**src/rtl/mem_port_arb_pkg.sv**
```systemverilog
// mem_port_arb_pkg
//   Shared definitions for the two-master memory port arbiter:
//   the arbiter state encoding and the grant identifiers used by
//   mem_port_arb and its round-robin helper mem_arb_rr.
package mem_port_arb_pkg;

    localparam int MEM_ARB_ST_BITS = 3;

    typedef enum logic [MEM_ARB_ST_BITS-1:0] {
        ST_IDLE      = 3'd0,   // arbitrating, nothing outstanding
        ST_D_WR      = 3'd1,   // data write presented to the slave
        ST_D_RD_CMD  = 3'd2,   // data read command presented to the slave
        ST_D_RD_WAIT = 3'd3,   // waiting for the single data read beat
        ST_I_CMD     = 3'd4,   // inst burst command presented to the slave
        ST_I_BURST   = 3'd5    // collecting inst burst beats
    } arb_state_t;

    localparam logic GRANT_INST = 1'b0;
    localparam logic GRANT_DATA = 1'b1;

endpackage

```
**src/rtl/mem_arb_rr.sv**
```systemverilog
// mem_arb_rr
//   Two-requester round-robin grant. The grant is combinational from the
//   request lines; last_grant remembers the winner of the most recent
//   accepted arbitration so that on a tie the other requester wins.
// Ports:
//   clk, rst      clock, asynchronous active-high reset
//   req_inst      instruction master is requesting
//   req_data      data master is requesting
//   update        the caller is committing to this cycle's grant
//   grant_valid   at least one requester is present
//   grant         winner (GRANT_INST / GRANT_DATA), meaningful with grant_valid
//   last_grant    winner of the last committed arbitration
module mem_arb_rr
    import mem_port_arb_pkg::*;
(
    input  logic clk,
    input  logic rst,
    input  logic req_inst,
    input  logic req_data,
    input  logic update,
    output logic grant_valid,
    output logic grant,
    output logic last_grant
);

    always_comb begin
        grant_valid = req_inst | req_data;
        if (req_inst && req_data) begin
            grant = ~last_grant;
        end else if (req_data) begin
            grant = GRANT_DATA;
        end else begin
            grant = GRANT_INST;
        end
    end

    // Reset to INST so the data master wins the first tie.
    always_ff @(posedge clk or posedge rst) begin
        if (rst) begin
            last_grant <= GRANT_INST;
        end else if (update && grant_valid) begin
            last_grant <= grant;
        end
    end

endmodule

```
**src/rtl/mem_port_arb.sv**
```systemverilog
// mem_port_arb
//   Merges the CPU instruction master (burst reads) and data master
//   (single-beat reads/writes) onto one Avalon-MM slave port. One
//   transaction is outstanding at a time; ties are broken round-robin.
//
//   Handshake: a command transfers on a clock edge where o_mem_read or
//   o_mem_write is high and i_mem_waitrequest is low; the granted master
//   sees its waitrequest low in exactly that cycle. Read beats transfer on
//   edges where i_mem_readdatavalid is high and are forwarded with no
//   added latency to the master that owns the outstanding read.
//
// Ports:
//   clk, rst                    clock, asynchronous active-high reset
//   i_inst_*/o_inst_*           instruction master (read, burstcount)
//   i_data_*/o_data_*           data master (read, write, writedata)
//   o_mem_*/i_mem_*             slave port
module mem_port_arb
    import mem_port_arb_pkg::*;
#(
    parameter int P_WORD_BITS  = 32,
    parameter int P_ADDR_BITS  = 32,
    parameter int P_BURST_BITS = 8
) (
    input  logic                    clk,
    input  logic                    rst,

    input  logic [P_ADDR_BITS-1:0]  i_inst_addr,
    input  logic                    i_inst_read,
    input  logic [P_WORD_BITS-1:0]  i_inst_burstcount,
    output logic                    o_inst_waitrequest,
    output logic [P_WORD_BITS-1:0]  o_inst_readdata,
    output logic                    o_inst_readdatavalid,

    input  logic [P_ADDR_BITS-1:0]  i_data_addr,
    input  logic                    i_data_read,
    input  logic                    i_data_write,
    input  logic [P_WORD_BITS-1:0]  i_data_writedata,
    output logic                    o_data_waitrequest,
    output logic [P_WORD_BITS-1:0]  o_data_readdata,
    output logic                    o_data_readdatavalid,

    output logic [P_ADDR_BITS-1:0]  o_mem_addr,
    output logic                    o_mem_read,
    output logic                    o_mem_write,
    output logic [P_WORD_BITS-1:0]  o_mem_writedata,
    output logic [P_BURST_BITS-1:0] o_mem_burstcount,
    input  logic                    i_mem_waitrequest,
    input  logic [P_WORD_BITS-1:0]  i_mem_readdata,
    input  logic                    i_mem_readdatavalid
);

    arb_state_t state, state_next;

    logic                    data_req;
    logic                    grant_valid;
    logic                    grant;
    logic                    last_grant;
    logic                    arb_en;
    logic [P_BURST_BITS-1:0] inst_burst_raw;
    logic [P_BURST_BITS-1:0] inst_burst;
    logic [P_BURST_BITS-1:0] beat_cnt;
    logic                    unused_burst_hi;

    assign data_req = i_data_read | i_data_write;
    assign arb_en   = (state == ST_IDLE);

    // The slave burstcount is narrower than the master's; the upper bits
    // are dropped, and a resulting zero is promoted to a single beat.
    assign inst_burst_raw  = i_inst_burstcount[P_BURST_BITS-1:0];
    assign inst_burst      = (inst_burst_raw == '0) ? P_BURST_BITS'(1) : inst_burst_raw;
    assign unused_burst_hi = ^i_inst_burstcount[P_WORD_BITS-1:P_BURST_BITS];

    mem_arb_rr u_rr (
        .clk         (clk),
        .rst         (rst),
        .req_inst    (i_inst_read),
        .req_data    (data_req),
        .update      (arb_en),
        .grant_valid (grant_valid),
        .grant       (grant),
        .last_grant  (last_grant)
    );

    // Read data goes to both masters; only readdatavalid is steered.
    assign o_inst_readdata = i_mem_readdata;
    assign o_data_readdata = i_mem_readdata;

    always_ff @(posedge clk or posedge rst) begin
        if (rst) begin
            state <= ST_IDLE;
        end else begin
            state <= state_next;
        end
    end

    // Command fields are captured at grant time so they stay stable for
    // the whole command phase regardless of what the masters do.
    always_ff @(posedge clk or posedge rst) begin
        if (rst) begin
            o_mem_addr       <= '0;
            o_mem_writedata  <= '0;
            o_mem_burstcount <= '0;
        end else if (arb_en && grant_valid) begin
            if (grant == GRANT_DATA) begin
                o_mem_addr       <= i_data_addr;
                o_mem_writedata  <= i_data_writedata;
                o_mem_burstcount <= P_BURST_BITS'(1);
            end else begin
                o_mem_addr       <= i_inst_addr;
                o_mem_burstcount <= inst_burst;
            end
        end
    end

    always_ff @(posedge clk or posedge rst) begin
        if (rst) begin
            beat_cnt <= '0;
        end else if (state == ST_I_CMD && !i_mem_waitrequest) begin
            beat_cnt <= o_mem_burstcount;
        end else if (state == ST_I_BURST && i_mem_readdatavalid) begin
            beat_cnt <= beat_cnt - P_BURST_BITS'(1);
        end
    end

    always_comb begin
        state_next           = state;
        o_mem_read           = 1'b0;
        o_mem_write          = 1'b0;
        o_inst_waitrequest   = 1'b1;
        o_data_waitrequest   = 1'b1;
        o_inst_readdatavalid = 1'b0;
        o_data_readdatavalid = 1'b0;

        case (state)
            ST_IDLE: begin
                if (grant_valid) begin
                    if (grant == GRANT_DATA) begin
                        // Write wins if a master illegally raises both.
                        state_next = i_data_write ? ST_D_WR : ST_D_RD_CMD;
                    end else begin
                        state_next = ST_I_CMD;
                    end
                end
            end
            ST_D_WR: begin
                o_mem_write        = 1'b1;
                o_data_waitrequest = i_mem_waitrequest;
                if (!i_mem_waitrequest) state_next = ST_IDLE;
            end
            ST_D_RD_CMD: begin
                o_mem_read         = 1'b1;
                o_data_waitrequest = i_mem_waitrequest;
                if (!i_mem_waitrequest) state_next = ST_D_RD_WAIT;
            end
            ST_D_RD_WAIT: begin
                o_data_readdatavalid = i_mem_readdatavalid;
                if (i_mem_readdatavalid) state_next = ST_IDLE;
            end
            ST_I_CMD: begin
                o_mem_read         = 1'b1;
                o_inst_waitrequest = i_mem_waitrequest;
                if (!i_mem_waitrequest) state_next = ST_I_BURST;
            end
            ST_I_BURST: begin
                o_inst_readdatavalid = i_mem_readdatavalid;
                if (i_mem_readdatavalid && beat_cnt == P_BURST_BITS'(1)) begin
                    state_next = ST_IDLE;
                end
            end
            default: begin
                state_next = ST_IDLE;
            end
        endcase
    end

endmodule

```
**config.mk**
```make
export PLATFORM = ihp-sg13g2
export DESIGN_NAME = mem_port_arb
export DESIGN_NICKNAME = d
export VERILOG_FILES = /design/src/rtl/mem_port_arb_pkg.sv /design/src/rtl/mem_arb_rr.sv /design/src/rtl/mem_port_arb.sv
export SDC_FILE = /design/constraint.sdc
export NUM_CORES = 1
export LEC_CHECK = 0
export ABC_CLOCK_PERIOD_IN_PS = 1600
export BUFFER_PORTS_ARGS = -buffer_cell sg13g2_buf_4
export CAP_MARGIN = 20
export CORE_UTILIZATION = 40
export DETAILED_ROUTE_END_ITERATION = 10
export PLACE_DENSITY = 0.79
export SYNTH_ARGS = -nofsm -noshare
export SYNTH_HDL_FRONTEND = slang
export SYNTH_SLANG_ARGS = --single-unit
```
**constraint.sdc**
```tcl
create_clock -name clk -period 1.6 [get_ports clk]
set_clock_uncertainty 0.05 [all_clocks]
set_input_delay 0.08 -clock clk [delete_from_list [all_inputs] [get_ports clk]]
set_output_delay 0.08 -clock clk [all_outputs]
set_load 0.005 [all_outputs]
```
==> summary.md, run 1 <==
| Metric | Value |
|---|---|
| CP max FO | `8` |
| First drt pass iteration count | `4` |
| Yosys cell types | `28` |
| Startpoint types | `flop` |
| CTS clk-pin slew, worst paths | `0.04 ns` |
| Grt ovf | `0` |
| #FFs+latches synth | `84` |
| Share of layout cells above drive strength 1 | `0.329` |
| Top cells by count, synth | `mux2_1, dfrbpq_1, buf_1, o21ai_1, inv_1` |
| Mapped Area | `7510 um^2` |
| Placed cell areas | `10000 um^2` |
| Taps Inserted | `0` |
| DRC violations left | `0` |
| Critical Path AT | `1.60 ns` |
| Xor-xnor portion of the synthesized cell area | `0.00580` |
| Max-Cap Viols | `0` |
| TritonCTS clock tree | `done` |
| Die width | `172 um` |
| Cell taking the most area after synthesis | `dfrbpq_1` |
| Top cells by area, synth | `dfrbpq_1, mux2_1, buf_1` |
| RSZ-0062 raised after global routing | `no` |
| Die Span Y | `172 um` |
| Number of global-route vias before repair | `3970` |
| Diodes inserted | `0` |
| WL per Instance | `30.4 um` |
| CTS root buffer | `buf_4` |
| FMAX | `0.696 GHz` |
| Later-pin clock latency in the skew report | `0.33 ns` |
| Register area share after synthesis | `0.548` |
| GP Congestion | `0.578` |
| Largest net degree at the start of global routing | `17` |
| Non-Filler Instances | `663` |
| Global-route usage over all layers | `0.0933` |
| Synthesized area per cell | `19.9 um^2` |
| H-tree depth | `4` |
| Worst slew pin tran | `0.312 ns` |
| Mux contribution to synthesized area | `0.232` |
| Vias per inst | `5.50` |
| Post-route design area | `12200 um^2` |
| Simple-Gate Fraction of Synth Area | `0.0798` |
| Layout net count | `820` |
| Routed Antenna Nets | `0` |
| Vias | `3647` |
| Dpl cells | `529` |
| Ys flop type | `dfrbpq_1` |
| Number of buffers on the longest clock path | `2` |
| FP Rows | `35` |
| Crit path required time | `1.77 ns` |
| CTS buffer count | `17` |
| Endpoints failing setup | `0` |
| Io pins | `309` |
| Post-Route WL | `20200 um` |
| CP Class | `flop to flop` |
| Yosys top cell area share | `0.548` |
| Worst hold slack | `0.0165 ns` |
| Failing checks | `fanout limit` |
| Mapped Cells | `378` |
| Tot Pwr | `9.27 mW` |
| Hold crit path type | `primary input to flop` |
| Synth-to-Final Area Change | `62.2%` |
| Compound-Gate Fraction of Synth Area | `0.0430` |
| DRT iter0 DRCs | `183` |
| Initial core utilization | `0.416` |
| First-pass GRT wire length | `30300 um` |
| Main combinational cell family by area after synthesis | `multiplexers` |
| Crit path capture type | `flop` |
| Setup TNS | `0 ns` |
| Leak Pwr | `509 nW` |
| Most common cell in the netlist | `mux2_1` |
| Final hold vios | `0` |
| Clock Sinks | `84` |
| Final Cycle Share | `0.898` |
| Pwr Density | `761 nW/um^2` |
| Initial antenna violation count | `0` |
| Postcts setup bufs | `0` |
| Max-fanout violation count | `1` |
| Final slew viol count | `0` |
| Peak supply drop | `8.59 mV` |
| Die area | `29600 um^2` |
| IO Port Bufs | `188` |
| Min Tclk post-route | `1.44 ns` |
| Synth warn | `1` |
| Core area | `18000 um^2` |
| Post-DP HPWL | `13600 um` |
| Rel. slew slack | `0.876` |
| Status | `complete, but fails checks` |
| Syn nets | `545` |
==> cell families after synthesis <==
family,Yosys count
buffers and inverters,98
multiplexers,96
flip-flops,84
AND/OR/NAND/NOR,64
AO/OA/AOI/OAI,33
XOR/XNOR,3
==> area by class of cell <==
class	count	area, um^2
repair buffers	337	4800
flip-flops and latches	84	4120
fillers	755	5860
clock buffers	17	392
multi-input cells	196	2710
inverters	17	94.3
clock inverters	12	65.3
==> critical path, stage by stage, from the launching register on <==
cell	delay (ns)
dfrbpq_1	0.18
and2_1	0.11
a21oi_2	0.11
buf_8	0.12
buf_1	0.09
mux2_1	0.17
dlygate4sd3_1	0.39
mux2_1	0.11
==> cells in the final DEF (no fill, tap or decap) <==
| cell | instances |
|---|---|
| a21o_1 | 1 |
| a21oi_1 | 5 |
| a21oi_2 | 1 |
| a221oi_1 | 2 |
| a22oi_1 | 5 |
| and2_1 | 8 |
| and3_1 | 2 |
| and4_1 | 1 |
| buf_1 | 34 |
| buf_2 | 9 |
| buf_4 | 189 |
| buf_8 | 17 |
| dfrbpq_1 | 84 |
| dlygate4sd3_1 | 105 |
| inv_1 | 28 |
| inv_2 | 1 |
| mux2_1 | 96 |
| nand2_1 | 10 |
| nand2b_1 | 2 |
| nand3_1 | 11 |
| nand3b_1 | 1 |
| nand4_1 | 3 |
| nor2_1 | 8 |
| nor2b_1 | 2 |
| nor3_1 | 8 |
| nor4_1 | 4 |
| nor4_2 | 1 |
| o21ai_1 | 19 |
| or2_1 | 1 |
| or3_1 | 1 |
| or4_1 | 1 |
| xnor2_1 | 2 |
| xor2_1 | 1 |
==> what timing repair did <==
action                                  in CTS  in global routing
endpoints found under the setup margin       0                  2
hold buffers                               102                  3
resized for setup                            0                  1
hold endpoints to repair                    72                  2
==> path summary, 6_finish.rpt <==
path / from / end / slack [ns] / depth (start not counted)
max: u_rr.last_grant / o_mem_addr[19] / 0.16 / 7
min in group asynchronous: rst / o_mem_writedata[25] / 0.33 / 3
max reg2reg: u_rr.last_grant / o_mem_addr[19] / 0.16 / 7
min: i_data_addr[6] / o_mem_addr[6] / 0.02 / 3
min reg2reg: beat_cnt[6] / beat_cnt[6] / 0.26 / 2
max in group asynchronous: rst / o_mem_writedata[20] / 0.68 / 5
==> power by group <==
part,internal [mW],switching (mW)
combinational,2.13,1.11
sequential,4.27,0.433
clock,0.776,0.549
total,7.18,2.09
==> metal layers <==
layer | vias to the layer above | routed length (um) | track usage
Metal1 | 1874 | - | -
Metal2 | 1696 | 11900 | 0.260
Metal3 | 75 | 7850 | 0.126
Metal4 | 2 | 396 | 0.00261
Metal5 | - | 1 | 0
==> state kept, by name (all words and copies together), names as in the netlist <==
signal	flops
state	3
beat_cnt	8
o_mem_writedata	32
o_mem_addr	32
u_rr.last_grant	1
o_mem_burstcount	8
==> stage by stage <==
step                utilization  worst slack (ns)
finish                    0.675             0.163
global route              0.675            0.0560
CTS                       0.672            0.0930
global placement          0.554             0.283
detailed placement        0.554             0.284
floorplan                     -             0.420
Note: power is estimated with default switching activity, not from simulation.
==> inputs of run 2 (changes only) <==
--- a/config.mk
+++ b/config.mk
@@ -10,7 +10,8 @@
 export CAP_MARGIN = 20
 export CORE_UTILIZATION = 40
 export DETAILED_ROUTE_END_ITERATION = 10
-export PLACE_DENSITY = 0.79
+export PLACE_DENSITY = 0.78
 export SYNTH_ARGS = -nofsm -noshare
 export SYNTH_HDL_FRONTEND = slang
+export SYNTH_HIERARCHICAL = 1
 export SYNTH_SLANG_ARGS = --single-unit
==> summary.md, run 2 <==
| Metric | Value |
|---|---|
| Status | `complete, but fails checks (unchanged)` |
| Failing checks | `fanout limit (unchanged)` |
| Diodes inserted | `0 (unchanged)` |
| Sw Pwr | `2.32 mW (was 2.09 mW)` |
| Layout net count | `894 (was 820)` |
| DRT iter0 DRCs | `231 (was 183)` |
| Initial antenna violation count | `0 (unchanged)` |
| Synth-to-Final Area Change | `61.2% (was 62.2%)` |
| Crit path required time | `1.75 ns (was 1.77 ns)` |
| H-tree depth | `4 (unchanged)` |
| Top cells by count, synth | `dfrbpq_1, buf_1, nand2_1, a21oi_1, o21ai_1 (was mux2_1, dfrbpq_1, buf_1, o21ai_1, inv_1)` |
| TritonCTS clock tree | `done (unchanged)` |
| Seq. cell area | `4120 um^2 (unchanged)` |
| Peak supply drop | `10.4 mV (was 8.59 mV)` |
| Footprint of the multi-input gates | `2700 um^2 (was 2710 um^2)` |
| Post-route design area | `12200 um^2 (about the same)` |
| Post-DP HPWL | `15000 um (was 13600 um)` |
| Global-route usage over all layers | `0.0940 (was 0.0933)` |
| Ys flop type | `dfrbpq_1 (unchanged)` |
| Routed Antenna Nets | `0 (unchanged)` |
| Rel. slew slack | `0.907 (was 0.876)` |
| Most common cell in the netlist | `dfrbpq_1 (was mux2_1)` |
| Leak Pwr | `534 nW (was 509 nW)` |
| Synthesized area per cell | `17.1 um^2 (was 19.9 um^2)` |
| GP Congestion | `0.570 (was 0.578)` |
| Gate power share | `0.355 (was 0.349)` |
| Min Tclk post-route | `1.53 ns (was 1.44 ns)` |
| Synth warn | `4 (was 1)` |
| Number of global-route vias before repair | `4272 (was 3970)` |
| Register area share after synthesis | `0.542 (was 0.548)` |
| Clock share of power | `0.142 (was 0.143)` |
| Crit path capture type | `flop (unchanged)` |
| CTS clk-pin slew, worst paths | `0.03 ns (was 0.04 ns)` |
| Cell taking the most area after synthesis | `dfrbpq_1 (unchanged)` |
| First-pass GRT wire length | `31800 um (was 30300 um)` |
| Initial core utilization | `0.407 (was 0.416)` |
| Max-fanout violation count | `1 (unchanged)` |
| Later-pin clock latency in the skew report | `0.33 ns (about the same)` |
| Pwr Density | `766 nW/um^2 (was 761 nW/um^2)` |
| Setup TNS | `0 ns (unchanged)` |
| Critical Path AT | `1.68 ns (was 1.60 ns)` |
| Die width | `173 um (was 172 um)` |
| CTS buffer count | `17 (unchanged)` |
| Commonest non-fill, non-tap cell in the layout | `buf_4 (unchanged)` |
| CP Class | `primary input to flop (was flop to flop)` |
| CP max FO | `8 (unchanged)` |
| CTS root buffer | `buf_4 (unchanged)` |
| Placed cell areas | `10000 um^2 (about the same)` |
| Max stage delay cell, worst path | `dlygate4sd3_1 (unchanged)` |
| Final slew viol count | `0 (unchanged)` |
| Vias | `4061 (was 3647)` |
| Commonest cells after routing, fill and taps aside | `buf_4, dlygate4sd3_1, dfrbpq_1, buf_1, nand2_1 (was buf_4, dlygate4sd3_1, mux2_1, dfrbpq_1, buf_1)` |
| First drt pass iteration count | `4 (unchanged)` |
| Grt ovf | `0 (unchanged)` |
| Endpoints failing setup | `0 (unchanged)` |
| Mapped Area | `7600 um^2 (was 7510 um^2)` |
| Startpoint types | `primary input (was flop)` |
| Number of buffers on the longest clock path | `2 (unchanged)` |
| Final hold vios | `0 (unchanged)` |
| FP Rows | `36 (was 35)` |
| # fillers | `869 (was 755)` |
| Io pins | `309 (unchanged)` |
| Worst slew pin tran | `0.232 ns (was 0.312 ns)` |
| Crit path largest cell delay | `0.42 ns (was 0.39 ns)` |
| Core Util, Final | `0.656 (was 0.675)` |
| Top cells by area, synth | `dfrbpq_1, mux2_1, buf_1 (unchanged)` |
| Mapped Cells | `444 (was 378)` |
| Taps Inserted | `0 (unchanged)` |
| FMAX | `0.653 GHz (was 0.696 GHz)` |
| Vias per inst | `5.51 (was 5.50)` |
| Die area | `29900 um^2 (was 29600 um^2)` |
| Sequential share of power | `0.502 (was 0.508)` |
| Crit path cell chain | `dlygate4sd3_1, buf_4, a21oi_2, buf_4, buf_1, and2_1, a21oi_1, dlygate4sd3_1, o21ai_1 (was and2_1, a21oi_2, buf_8, buf_1, mux2_1, dlygate4sd3_1, mux2_1)` |
| Hold crit path type | `primary input to flop (unchanged)` |
| DRC violations left | `0 (unchanged)` |
| Leading registers by flop count | `o_mem_addr: 32 flops, o_mem_writedata: 32 flops (unchanged)` |
| Core area | `18700 um^2 (was 18000 um^2)` |
| Internal | `7.06 mW (was 7.18 mW)` |
| Final Cycle Share | `0.957 (was 0.898)` |
| Die Span Y | `173 um (was 172 um)` |
| Clock Sinks | `84 (unchanged)` |
| Syn nets | `611 (was 545)` |
| WL per Instance | `28.2 um (was 30.4 um)` |
| Post-Route WL | `20800 um (was 20200 um)` |
| Yosys cell types | `29 (was 28)` |
| #FFs+latches synth | `84 (unchanged)` |
| Largest net degree at the start of global routing | `17 (unchanged)` |
| Switching share of power | `0.248 (was 0.226)` |
| Share of layout cells above drive strength 1 | `0.296 (was 0.329)` |
| Max-Cap Viols | `0 (unchanged)` |
| Yosys top cell area share | `0.542 (was 0.548)` |
| IO Port Bufs | `188 (unchanged)` |
run 2: cell types whose count changed after synthesis, sizes merged, moves of 10 or more:
cell | before | now
mux2 | 96 | 33
nand2 | 10 | 51
a21oi | 6 | 45
and2 | 8 | 34
o21ai | 19 | 40
inv | 17 | 7
run 2: timing repair:
action                                  4_1_cts  5_1_grt
hold endpoints to repair                     80        0
endpoints found under the setup margin        0       28
setup buffers                                 0        0
hold buffers                                107        0
resized for setup                             0        3
run 2: path summary, 6_finish.rpt:
kind                       cells past startpoint            start  slack, ns            endpoint
min in group asynchronous                      3              rst       0.29     u_rr/last_grant
min                                            4      i_data_read       0.03     u_rr/last_grant
max in group asynchronous                      5              rst       0.60  o_mem_writedata[9]
min reg2reg                                    2    o_mem_addr[4]       0.24       o_mem_addr[4]
max                                            9      i_inst_read       0.07      o_mem_addr[17]
max reg2reg                                    7  u_rr/last_grant       0.09      o_mem_addr[17]
run 2: layout make-up:
class,count,share of cell area
flip-flops and latches,84,0.336
inverters,7,0.00341
multi-input cells,263,0.220
clock buffers,17,0.0320
repair buffers,354,0.403
clock inverters,12,0.00533
run 2: kinds of logic (layout without fill, tap and decap cells):
| group | after synthesis | in the layout | synth area share |
|---|---|---|---|
| and+or+nand+nor | 134 | 134 | 0.153 |
| buffers and inverters | 97 | 390 | 0.104 |
| AOI/OAI and AO/OA | 86 | 86 | 0.103 |
| muxes | 33 | 33 | 0.0788 |
| xor gates and xnor gates | 10 | 10 | 0.0191 |
| DFF | 84 | 84 | 0.542 |
run 2: power groups by stage:
stage | Combinational [mW] | Clock [mW] | Sequential, mW
after floorplan | 1.46 | 0 | 4.61
after global placement | 2.92 | 0 | 4.68
after detailed placement | 2.99 | 0 | 4.73
after CTS | 3.30 | 1.37 | 4.71
after global routing | 3.62 | 1.45 | 4.80
final | 3.33 | 1.33 | 4.71
run 2: worst max-delay path, delay by kind of cell:
kind,cells,cell delay (ns)
buffers and inverters,5,1.21
AND/OR/NAND/NOR,1,0.13
AO/OA/AOI/OAI,3,0.26
run 2: per-stage QoR:
stage | cells | worst slack, ns | hold WS, ns | total power, mW
after floorplan | 444 | 0.539 | 0.139 | 6.07
after global placement | 601 | 0.363 | 0.110 | 7.60
after detailed placement | 601 | 0.325 | 0.110 | 7.72
after CTS | 737 | 0.0565 | 0.00706 | 9.38
after global routing | 737 | -0.000102 | 0.00741 | 9.87
final | 737 | 0.0696 | 0.0252 | 9.38
run 2: metal layers:
metal	vias up	global-route usage	wire, um
Metal5	-	0	0
Metal4	0	0.00436	876
Metal2	1867	0.276	12500
Metal3	132	0.116	7360
Metal1	2062	-	-
==> inputs of run 3 (changes only) <==
--- a/config.mk
+++ b/config.mk
@@ -5,12 +5,13 @@
 export SDC_FILE = /design/constraint.sdc
 export NUM_CORES = 1
 export LEC_CHECK = 0
+export ABC_AREA = 1
 export ABC_CLOCK_PERIOD_IN_PS = 1600
 export BUFFER_PORTS_ARGS = -buffer_cell sg13g2_buf_4
 export CAP_MARGIN = 20
 export CORE_UTILIZATION = 40
 export DETAILED_ROUTE_END_ITERATION = 10
-export PLACE_DENSITY = 0.78
+export PLACE_DENSITY = 0.79
 export SYNTH_ARGS = -nofsm -noshare
 export SYNTH_HDL_FRONTEND = slang
 export SYNTH_HIERARCHICAL = 1
==> summary.md, run 3 <==
| Metric | Value |
|---|---|
| Commonest cells after routing, fill and taps aside | `buf_4, nor2_1, dlygate4sd3_1, dfrbpq_1 (was buf_4, dlygate4sd3_1, dfrbpq_1, buf_1, nand2_1)` |
| DRC violations left | `0 (unchanged)` |
| Crit path required time | `1.74 ns (was 1.75 ns)` |
| IO Port Bufs | `188 (unchanged)` |
| Postcts setup bufs | `0 (unchanged)` |
| WL per Instance | `29.3 um (was 28.2 um)` |
| Max-Cap Viols | `0 (unchanged)` |
| Top cells by area, synth | `dfrbpq_1, nor2_1, mux2_1 (was dfrbpq_1, mux2_1, buf_1)` |
| Worst hold slack | `0.0668 ns (was 0.0252 ns)` |
| Critical Path AT | `1.59 ns (was 1.68 ns)` |
| Endpoints failing setup | `0 (unchanged)` |
| Metal4 wire len | `1150 um (was 876 um)` |
| Tot Pwr | `9.32 mW (was 9.38 mW)` |
| GP Congestion | `0.570 (about the same)` |
| Number of buffers on the longest clock path | `2 (unchanged)` |
| CTS root buffer | `buf_4 (unchanged)` |
| Post_cts resized | `0 (unchanged)` |
| Final Cycle Share | `0.904 (was 0.957)` |
| First-pass GRT wire length | `33200 um (was 31800 um)` |
| Ys flop type | `dfrbpq_1 (unchanged)` |
| Later-pin clock latency in the skew report | `0.33 ns (about the same)` |
| Core area | `18000 um^2 (was 18700 um^2)` |
| Routed Antenna Nets | `0 (unchanged)` |
| Startpoint types | `flop (was primary input)` |
| CP Class | `flop to flop (was primary input to flop)` |
| Diodes inserted | `0 (unchanged)` |
| H-tree depth | `4 (unchanged)` |
| CTS clk-pin slew, worst paths | `0.04 ns (was 0.03 ns)` |
| FP Rows | `35 (was 36)` |
| Number of global-route vias before repair | `4421 (was 4272)` |
| Placed cell areas | `9890 um^2 (was 10000 um^2)` |
| #FFs+latches synth | `84 (unchanged)` |
| Setup TNS | `0 ns (unchanged)` |
| Crit path capture type | `flop (unchanged)` |
| Leading registers by flop count | `o_mem_addr: 32 flops, o_mem_writedata: 32 flops (unchanged)` |
| Io pins | `309 (unchanged)` |
| Max-fanout violation count | `1 (unchanged)` |
| Synthesized area per cell | `16.2 um^2 (was 17.1 um^2)` |
| Min Tclk post-route | `1.45 ns (was 1.53 ns)` |
| Peak supply drop | `8.34 mV (was 10.4 mV)` |
| Die Span Y | `172 um (was 173 um)` |
| Register area share after synthesis | `0.552 (was 0.542)` |
| Vias per inst | `5.64 (was 5.51)` |
| Final hold vios | `0 (unchanged)` |
| DR WL Metal3 | `7670 um (was 7360 um)` |
| Largest net degree at the start of global routing | `17 (unchanged)` |
| First drt pass iteration count | `4 (unchanged)` |
| Status | `complete, but fails checks (unchanged)` |
| CTS buffer count | `17 (unchanged)` |
| Share of layout cells above drive strength 1 | `0.303 (was 0.296)` |
| Mapped Area | `7460 um^2 (was 7600 um^2)` |
| Post-DP HPWL | `14800 um (was 15000 um)` |
| Post-Route WL | `21900 um (was 20800 um)` |
| Hold crit path type | `primary input to flop (unchanged)` |
| Vias | `4228 (was 4061)` |
| Cell taking the most area after synthesis | `dfrbpq_1 (unchanged)` |
| Core Util, Final | `0.675 (was 0.656)` |
| Mapped Cells | `461 (was 444)` |
| Wire length on Metal2 | `13100 um (was 12500 um)` |
| Die width | `172 um (was 173 um)` |
| Final slew viol count | `0 (unchanged)` |
| Layout net count | `907 (was 894)` |
| Synth-to-Final Area Change | `62.6% (was 61.2%)` |
| Clock Sinks | `84 (unchanged)` |
| Commonest non-fill, non-tap cell in the layout | `buf_4 (unchanged)` |
| Post-route design area | `12100 um^2 (was 12200 um^2)` |
| Initial antenna violation count | `0 (unchanged)` |
| Synth warn | `4 (unchanged)` |
| Yosys cell types | `25 (was 29)` |
| Grt ovf | `0 (unchanged)` |
| RSZ-0062 raised after global routing | `no` |
| Rel. slew slack | `0.871 (was 0.907)` |
| TritonCTS clock tree | `done (unchanged)` |
| Failing checks | `fanout limit (unchanged)` |
| Syn nets | `628 (was 611)` |
| CP max FO | `8 (unchanged)` |
| Pwr Density | `768 nW/um^2 (was 766 nW/um^2)` |
| Die area | `29400 um^2 (was 29900 um^2)` |
| Initial core utilization | `0.415 (was 0.407)` |
| Yosys top cell area share | `0.552 (was 0.542)` |
| Most common cell in the netlist | `nor2_1 (was dfrbpq_1)` |
| Worst slew pin tran | `0.324 ns (was 0.232 ns)` |
| Global-route usage over all layers | `0.103 (was 0.0940)` |
| FMAX | `0.692 GHz (was 0.653 GHz)` |
| DRT iter0 DRCs | `265 (was 231)` |
| Leak Pwr | `496 nW (was 534 nW)` |
| Taps Inserted | `0 (unchanged)` |
| Top cells by count, synth | `nor2_1, dfrbpq_1, buf_1, nor3_1, nand2_1 (was dfrbpq_1, buf_1, nand2_1, a21oi_1, o21ai_1)` |
[run 3: cell types whose count changed after synthesis, moves of 15 or more]
cell and delta:
a21oi_1 -39, inv_1 +15, o21ai_1 -21, nor2_1 +96
nand2_1 -18, and2_1 -32, nor3_1 +28
[run 3: logic make-up (layout without fill, tap and decap cells)]
logic type,count (synthesis),in the layout,synth area share
mux,32,32,0.0778
simple gates,209,209,0.221
buf+inv,106,395,0.110
flops,84,84,0.552
xor+xnor,1,1,0.00195
compound gates,29,29,0.0370
[run 3: power by group]
part	internal [mW]	switching, mW	total [mW]
Clock	0.776	0.572	1.35
Sequential	4.24	0.435	4.68
Combinational	1.94	1.35	3.29
[run 3: final timing paths]
| kind | start | slack (ns) | end | depth (start not counted) |
|---|---|---|---|---|
| setup / recovery | state[2] | 0.15 | o_mem_addr[8] | 10 |
| hold / removal | i_data_read | 0.07 | u_rr/last_grant | 6 |
| setup reg to reg | state[2] | 0.15 | o_mem_addr[8] | 10 |
| hold reg to reg | beat_cnt[5] | 0.25 | beat_cnt[5] | 2 |
| max in group asynchronous | rst | 0.58 | o_mem_burstcount[1] | 5 |
| min in group asynchronous | rst | 0.29 | u_rr/last_grant | 3 |
[run 3: per-stage QoR]
| step | worst slack (ns) | std cells |
|---|---|---|
| 6_report | 0.154 | 750 |
| 3_3_place_gp | 0.250 | 612 |
| 3_5_place_dp | 0.176 | 612 |
| 4_1_cts | 0.160 | 750 |
| 2_1_floorplan | 0.428 | 461 |
| 5_1_grt | 0.0146 | 750 |
[run 3: worst max-delay path, stage by stage, from the launching register on]
cell	delay [ns]
dfrbpq_1	0.23
nor2_2	0.11
nand2_2	0.09
inv_4	0.05
nand2_2	0.05
buf_1	0.15
inv_1	0.10
buf_8	0.11
buf_1	0.17
nor2_1	0.07
nor3_1	0.13
[run 3: metal layers]
| metal | global-route usage | share of wire |
|---|---|---|
| Metal4 | 0.0121 | 0.052 |
| Metal5 | 0 | 0.00014 |
| Metal3 | 0.128 | 0.35 |
| Metal2 | 0.292 | 0.60 |
[run 3: timing repair]
item                                    4_1_cts  5_1_grt
hold endpoints to repair                     83        0
hold buffers                                109        0
endpoints found under the setup margin        0        0
[run 3: final cells by class]
cell class / count / area, um^2
clock buffers: 17 / 392
clock inverters: 12 / 65.3
fillers: 811 / 5840
inverters: 28 / 180
multi-input cells: 271 / 2520
flip-flops and latches: 84 / 4120
repair buffers: 338 / 4850
